**src/rtl/cache_refill_arbiter.sv**
```systemverilog
// cache_refill_arbiter: shares one memory refill port between the I-cache and
// D-cache miss paths. Requests are granted round-robin, one transaction is in
// flight at a time, and the refill word goes back to the winning cache as a
// one-cycle ready pulse. A transaction that is never acked times out and
// returns zero data with rsp_err set. Grant counters saturate at all-ones.
module cache_refill_arbiter #(
  parameter int ADDR_W     = 32,
  parameter int DATA_W     = 32,
  parameter int LINE_BYTES = 4,
  parameter int TIMEOUT    = 255,
  parameter int CNT_W      = 16
) (
  input  logic              clk,
  input  logic              reset,
  input  logic              i_req,
  input  logic [ADDR_W-1:0] i_addr,
  output logic              i_rsp_ready,
  output logic [DATA_W-1:0] i_rsp_data,
  input  logic              d_req,
  input  logic [ADDR_W-1:0] d_addr,
  output logic              d_rsp_ready,
  output logic [DATA_W-1:0] d_rsp_data,
  output logic              rsp_err,
  output logic              mem_req,
  output logic [ADDR_W-1:0] mem_addr,
  input  logic              mem_ack,
  input  logic [DATA_W-1:0] mem_rdata,
  output logic              busy,
  output logic [CNT_W-1:0]  i_grants,
  output logic [CNT_W-1:0]  d_grants
);

  typedef enum logic [1:0] {
    ST_IDLE    = 2'd0,
    ST_WAIT    = 2'd1,
    ST_RESPOND = 2'd2,
    ST_GAP     = 2'd3
  } state_t;

  localparam logic SIDE_I = 1'b0;
  localparam logic SIDE_D = 1'b1;

  // Wait counter only needs to reach TIMEOUT-1: the TIMEOUT-th unacked
  // cycle is the one that gives up.
  localparam int WCNT_W = (TIMEOUT > 2) ? $clog2(TIMEOUT) : 1;
  localparam logic [WCNT_W-1:0] WAIT_LAST = WCNT_W'(TIMEOUT - 1);
  localparam logic [WCNT_W-1:0] WAIT_ONE  = WCNT_W'(1'b1);
  localparam logic [WCNT_W-1:0] WAIT_ZERO = {WCNT_W{1'b0}};

  localparam logic [ADDR_W-1:0] LINE_MASK = ~(ADDR_W'(LINE_BYTES - 1));
  localparam logic [CNT_W-1:0]  CNT_MAX   = {CNT_W{1'b1}};
  localparam logic [CNT_W-1:0]  CNT_ONE   = CNT_W'(1'b1);

  // Clear the byte-offset bits so memory always sees the line base.
  function automatic logic [ADDR_W-1:0] align_line(input logic [ADDR_W-1:0] addr);
    return addr & LINE_MASK;
  endfunction

  // Grant counters stick at all-ones instead of wrapping.
  function automatic logic [CNT_W-1:0] sat_inc(input logic [CNT_W-1:0] v);
    return (v == CNT_MAX) ? v : (v + CNT_ONE);
  endfunction

  state_t              state_r, state_s;
  logic                owner_r, owner_s;
  logic                last_grant_r, last_grant_s;
  logic [WCNT_W-1:0]   wait_cnt_r, wait_cnt_s;
  logic                mem_req_r, mem_req_s;
  logic [ADDR_W-1:0]   mem_addr_r, mem_addr_s;
  logic                i_rdy_r, i_rdy_s;
  logic                d_rdy_r, d_rdy_s;
  logic [DATA_W-1:0]   i_data_r, i_data_s;
  logic [DATA_W-1:0]   d_data_r, d_data_s;
  logic                err_r, err_s;
  logic                busy_r, busy_s;
  logic [CNT_W-1:0]    i_cnt_r, i_cnt_s;
  logic [CNT_W-1:0]    d_cnt_r, d_cnt_s;

  logic                elig_i_s, elig_d_s;
  logic                grant_any_s;
  logic                grant_side_s;
  logic [ADDR_W-1:0]   grant_addr_s;

  // Round-robin pick; in GAP the side just served is masked out.
  always_comb begin
    elig_i_s     = i_req && !((state_r == ST_GAP) && (owner_r == SIDE_I));
    elig_d_s     = d_req && !((state_r == ST_GAP) && (owner_r == SIDE_D));
    grant_any_s  = elig_i_s || elig_d_s;
    grant_side_s = SIDE_I;
    if (elig_i_s && elig_d_s) begin
      grant_side_s = ~last_grant_r;
    end else if (elig_d_s) begin
      grant_side_s = SIDE_D;
    end else begin
      grant_side_s = SIDE_I;
    end
    grant_addr_s = align_line((grant_side_s == SIDE_D) ? d_addr : i_addr);
  end

  // Next-state and next-output logic of the refill FSM.
  always_comb begin
    state_s      = state_r;
    owner_s      = owner_r;
    last_grant_s = last_grant_r;
    wait_cnt_s   = wait_cnt_r;
    mem_req_s    = mem_req_r;
    mem_addr_s   = mem_addr_r;
    i_rdy_s      = 1'b0;
    d_rdy_s      = 1'b0;
    i_data_s     = i_data_r;
    d_data_s     = d_data_r;
    err_s        = err_r;
    i_cnt_s      = i_cnt_r;
    d_cnt_s      = d_cnt_r;

    case (state_r)
      ST_IDLE, ST_GAP: begin
        if (grant_any_s) begin
          state_s      = ST_WAIT;
          owner_s      = grant_side_s;
          last_grant_s = grant_side_s;
          wait_cnt_s   = WAIT_ZERO;
          mem_req_s    = 1'b1;
          mem_addr_s   = grant_addr_s;
          if (grant_side_s == SIDE_D) begin
            d_cnt_s = sat_inc(d_cnt_r);
          end else begin
            i_cnt_s = sat_inc(i_cnt_r);
          end
        end else begin
          state_s   = ST_IDLE;
          mem_req_s = 1'b0;
        end
      end
      ST_WAIT: begin
        // An ack in the timeout cycle still delivers data.
        if (mem_ack || (wait_cnt_r == WAIT_LAST)) begin
          state_s   = ST_RESPOND;
          mem_req_s = 1'b0;
          err_s     = !mem_ack;
          if (owner_r == SIDE_D) begin
            d_rdy_s  = 1'b1;
            d_data_s = mem_ack ? mem_rdata : {DATA_W{1'b0}};
          end else begin
            i_rdy_s  = 1'b1;
            i_data_s = mem_ack ? mem_rdata : {DATA_W{1'b0}};
          end
        end else begin
          wait_cnt_s = wait_cnt_r + WAIT_ONE;
        end
      end
      ST_RESPOND: begin
        state_s = ST_GAP;
      end
      default: begin
        state_s   = ST_IDLE;
        mem_req_s = 1'b0;
      end
    endcase

    busy_s = (state_s != ST_IDLE);
  end

  // FSM state register.
  always_ff @(posedge clk) begin
    if (reset) begin
      state_r <= ST_IDLE;
    end else begin
      state_r <= state_s;
    end
  end

  // Transaction bookkeeping and registered outputs.
  always_ff @(posedge clk) begin
    if (reset) begin
      owner_r      <= SIDE_I;
      last_grant_r <= SIDE_D;
      wait_cnt_r   <= WAIT_ZERO;
      mem_req_r    <= 1'b0;
      mem_addr_r   <= {ADDR_W{1'b0}};
      i_rdy_r      <= 1'b0;
      d_rdy_r      <= 1'b0;
      i_data_r     <= {DATA_W{1'b0}};
      d_data_r     <= {DATA_W{1'b0}};
      err_r        <= 1'b0;
      busy_r       <= 1'b0;
      i_cnt_r      <= {CNT_W{1'b0}};
      d_cnt_r      <= {CNT_W{1'b0}};
    end else begin
      owner_r      <= owner_s;
      last_grant_r <= last_grant_s;
      wait_cnt_r   <= wait_cnt_s;
      mem_req_r    <= mem_req_s;
      mem_addr_r   <= mem_addr_s;
      i_rdy_r      <= i_rdy_s;
      d_rdy_r      <= d_rdy_s;
      i_data_r     <= i_data_s;
      d_data_r     <= d_data_s;
      err_r        <= err_s;
      busy_r       <= busy_s;
      i_cnt_r      <= i_cnt_s;
      d_cnt_r      <= d_cnt_s;
    end
  end

  assign i_rsp_ready = i_rdy_r;
  assign i_rsp_data  = i_data_r;
  assign d_rsp_ready = d_rdy_r;
  assign d_rsp_data  = d_data_r;
  assign rsp_err     = err_r;
  assign mem_req     = mem_req_r;
  assign mem_addr    = mem_addr_r;
  assign busy        = busy_r;
  assign i_grants    = i_cnt_r;
  assign d_grants    = d_cnt_r;

endmodule

```
**config.mk**
```make
export PLATFORM = asap7
export DESIGN_NAME = cache_refill_arbiter
export DESIGN_NICKNAME = d
export VERILOG_FILES = /design/src/rtl/cache_refill_arbiter.sv
export SDC_FILE = /design/constraint.sdc
export NUM_CORES = 1
export LEC_CHECK = 0
export BUFFER_PORTS_ARGS = -buffer_cell BUFx2_ASAP7_75t_R
export CAP_MARGIN = 20
export CORE_AREA = 2 2 17.6 17.8
export CORNER = WC
export CTS_CLUSTER_DIAMETER = 5
export DETAILED_ROUTE_END_ITERATION = 10
export DIE_AREA = 0 0 19.6 19.8
export PLACE_DENSITY_LB_ADDON = 0.08
export SLEW_MARGIN = 20
export SYNTH_ARGS = -nofsm -noshare
export SYNTH_HDL_FRONTEND = slang
export SYNTH_SLANG_ARGS = --single-unit
```
**constraint.sdc**
```tcl
# times in ps, capacitances in fF
create_clock -name clk -period 545 [get_ports clk]
set_input_delay 81.75 -clock clk [delete_from_list [all_inputs] [get_ports clk]]
set_output_delay 81.75 -clock clk [all_outputs]
set_load 1 [all_outputs]
```
==> results.toml <==
[run_status]
run_status = "finished, final reports clean"

[synth]
synth.yosys.seq_area_share = 0.428
yosysTopAreaCellShare = 0.428
yosys_most_used_dff = "DFFHQNx1"
synthArstFlopShare = 0
syn_inst = 805
ys_types = 29
avgSynthCellArea_um2 = 0.121
syn-cell-area_um2 = 97.4
synth_area_leaders = "DFFHQNx1 (43%), AO21x1 (8.3%), AND3x1 (7.6%)"
yosysWarnings = 1
synth_top_cell_by_area = "DFFHQNx1"
ys_ff_latch = 143

[timing]
worst_pin_slew_ps = 179
skew_ps = 9.01
fin_crit_ps = 504
fmax_mhz = 1980
fin_crit_sh = 0.925
finalSetupTns_ps = 0
maxSlewViolCount = 0
setup_viol = 0
max-slew-margin-rel = 0.441
final-hold-violation-count = 0
rsz0062_at_grt = "no"

[detailed_routing]
postRouteAntennaNets = 0
wl_m4_um = 363
drt-total-wl_mm = 2.36
first_pass_iters = 4
drt_iter0_markers = 159
drc = 0
avgRoutedWirePerCell_um = 2.09
dr_wl_m3_um = 923
wl_m2_um = 951
via_per_inst = 6.48
via_count = 7312

[global_route]
grt_pass1_wl_mm = 3.62
grt_overflow = 0
grt_max_degree = 66
grtUsageTotal = 0.0716
first_global_vias = 6784

[power]
powerDensity_mw_per_mm2 = 5490
p_sw_uw = 160
swShare = 0.241
seqPwrFrac = 0.416
comb_power_share = 0.158
intPower_uw = 500
power_leakage_nw = 1600
finalPower_uw = 662
p_clk_frac = 0.426
vdd_drop_max_mv = 1.82

[flow_run]
drv_cap = 0

[final_layout]
drive_gt1_frac = 0.370
diodes = 0
nets = 1103
final_cell_mix = "BUFx2 (232), INVx1 (153), DFFHQNx1 (143)"
area_delta_synth_final_pct = 23.8
layout.cells.most_common = "BUFx2"

[setup_path]
critPathBufInv = 0
path_class = "reg -> reg"
ff2ff_path_depth = 5
arrival_ps = 620
cp-end-kind = "flop"
cp_cell_sequence = "OR4x1 > OR5x1 > OA211x2 > AO21x1 > OA211x2"
cp_max_fo = 17
regToRegSetupSlack_ps = 41
cpMostUsedCell = "OA211x2"
cp_top_family = "compound AO/OA/AOI/OAI gates"
cp.required_ps = 661
reg2reg_from = "i_grants[1]"
slowest_stage = "OR5x1"
worstSetupStartpointType = "flop"
worst_r2r_endpoint = "i_grants[8]"
max_stage_delay_ps = 111

[die]
num_rows = 57
die_area_um2 = 388
chipHeight_um = 19.8
initial_core_util = 0.408
dieWidth_um = 19.6
io_pins = 234
core_area_um2 = 239

[placed_design]
numPortBuffers = 227
hpwl_mm = 1.75
gp_congestion = 0.548

[min_path]
hp-class = "in -> reg"
hold_end = "d_rsp_data[9]"
hold-path-cell-count = 3
hp-start = "mem_rdata[9]"

[clock_network]
clk_latency_ps = 126
cts_resized = 0
cts_buffers = 17
ctsLongestPathBuffers = 2
clk_pin_slew_ps = 24
htree_levels = 4
cts.sinks = 143
root_buffer = "BUFx4"
cts_tree = "built"
post-cts-setup-buffer-count = 0
-- tightest hold or removal path, stage by stage --
cell	delay (ps)
BUFx2	24
AO21x1	28
AND3x1	22
-- cell families (layout without fill, tap and decap cells) --
kind of cell,after synthesis,count (layout),synth area share
and+or+nand+nor,274,274,0.251
buffers and inverters,218,426,0.119
AOI/OAI and AO/OA,164,164,0.193
DFF,143,143,0.428
xor gates and xnor gates,5,5,0.00824
other,1,2,0.000449
-- power groups by stage --
stage	Clock [mW]	Sequential (mW)	Combinational [mW]
global route	0.294	0.276	0.111
floorplan	0	0.282	0.0767
CTS	0.286	0.275	0.106
detailed placement	0	0.283	0.105
finish	0.282	0.275	0.104
global placement	0	0.283	0.105
-- metrics by stage --
stage                     cells  instance area, um2  hold slack [ps]  setup WS [ps]   util
after floorplan             806                97.4             75.8           68.8      -
after global placement     1096                 114             78.4           49.3  0.477
after detailed placement   1096                 114             78.7           47.6  0.477
after CTS                  1127                 120            0.637           39.8  0.505
after global routing       1128                 120             2.36           25.8  0.505
final                      1128                 120             9.58           41.1  0.505
-- final cells by class --
class	instances	area [um2]
Tie cell	2	0.0875
Clock buffer	25	5.72
Clock inverter	6	0.802
Multi-Input combinational cell	443	44.1
Sequential cell	143	41.7
Inverter	154	6.78
Fill cell	1342	118
Tap cell	114	3.32
Timing Repair Buffer	241	18.0
-- flip-flops by register name, summed over array words and instances (netlist names) --
name	cells
busy	1
d_grants	16
d_rsp_data	32
d_rsp_ready	1
i_grants	16
i_rsp_data	32
i_rsp_ready	1
last_grant_r	1
mem_addr	30
mem_req	1
owner_r	1
rsp_err	1
state_r	2
wait_cnt_r	8
-- how the worst max path moves through the flow --
stage,start,to,cells past startpoint
2_1_floorplan,i_grants[1],i_grants[8],8
3_3_place_gp,i_grants[1],i_grants[8],5
3_5_place_dp,i_grants[1],i_grants[8],5
4_1_cts,i_grants[1],i_grants[8],5
5_1_grt,i_grants[1],i_grants[8],5
6_report,i_grants[1],i_grants[8],5
-- cells in the mapped netlist, types with 5 or more instances --
| cell type | n |
|---|---|
| INVx1 | 154 |
| AND3x1 | 85 |
| DFFHQNx1 | 143 |
| OR5x1 | 6 |
| AND2x2 | 42 |
| AOI21x1 | 9 |
| BUFx2 | 60 |
| AO222x2 | 30 |
| NAND2x1 | 80 |
| AO21x1 | 92 |
| OA21x2 | 5 |
| NOR2x1 | 20 |
| OAI21x1 | 5 |
| OA211x2 | 10 |
| OR2x2 | 6 |
| OR3x1 | 22 |
| OR4x1 | 9 |
| XNOR2x2 | 5 |
-- routing by layer --
| layer | vias to the layer above | global-route usage | part of all wire |
|---|---|---|---|
| M1 | 3034 | - | - |
| M2 | 3749 | 0.154 | 0.40 |
| M3 | 422 | 0.119 | 0.39 |
| M4 | 107 | 0.0595 | 0.15 |
| M5 | 0 | 0.0247 | 0.050 |
| M6 | 0 | 0 | 0 |
| M7 | - | 0 | 0 |
-- what timing repair did --
action,4_1_cts,5_1_grt
endpoints found under the setup margin,0,0
hold buffers,0,1
hold endpoints to repair,0,1
No activity file was read; power rests on OpenSTA's default activity.
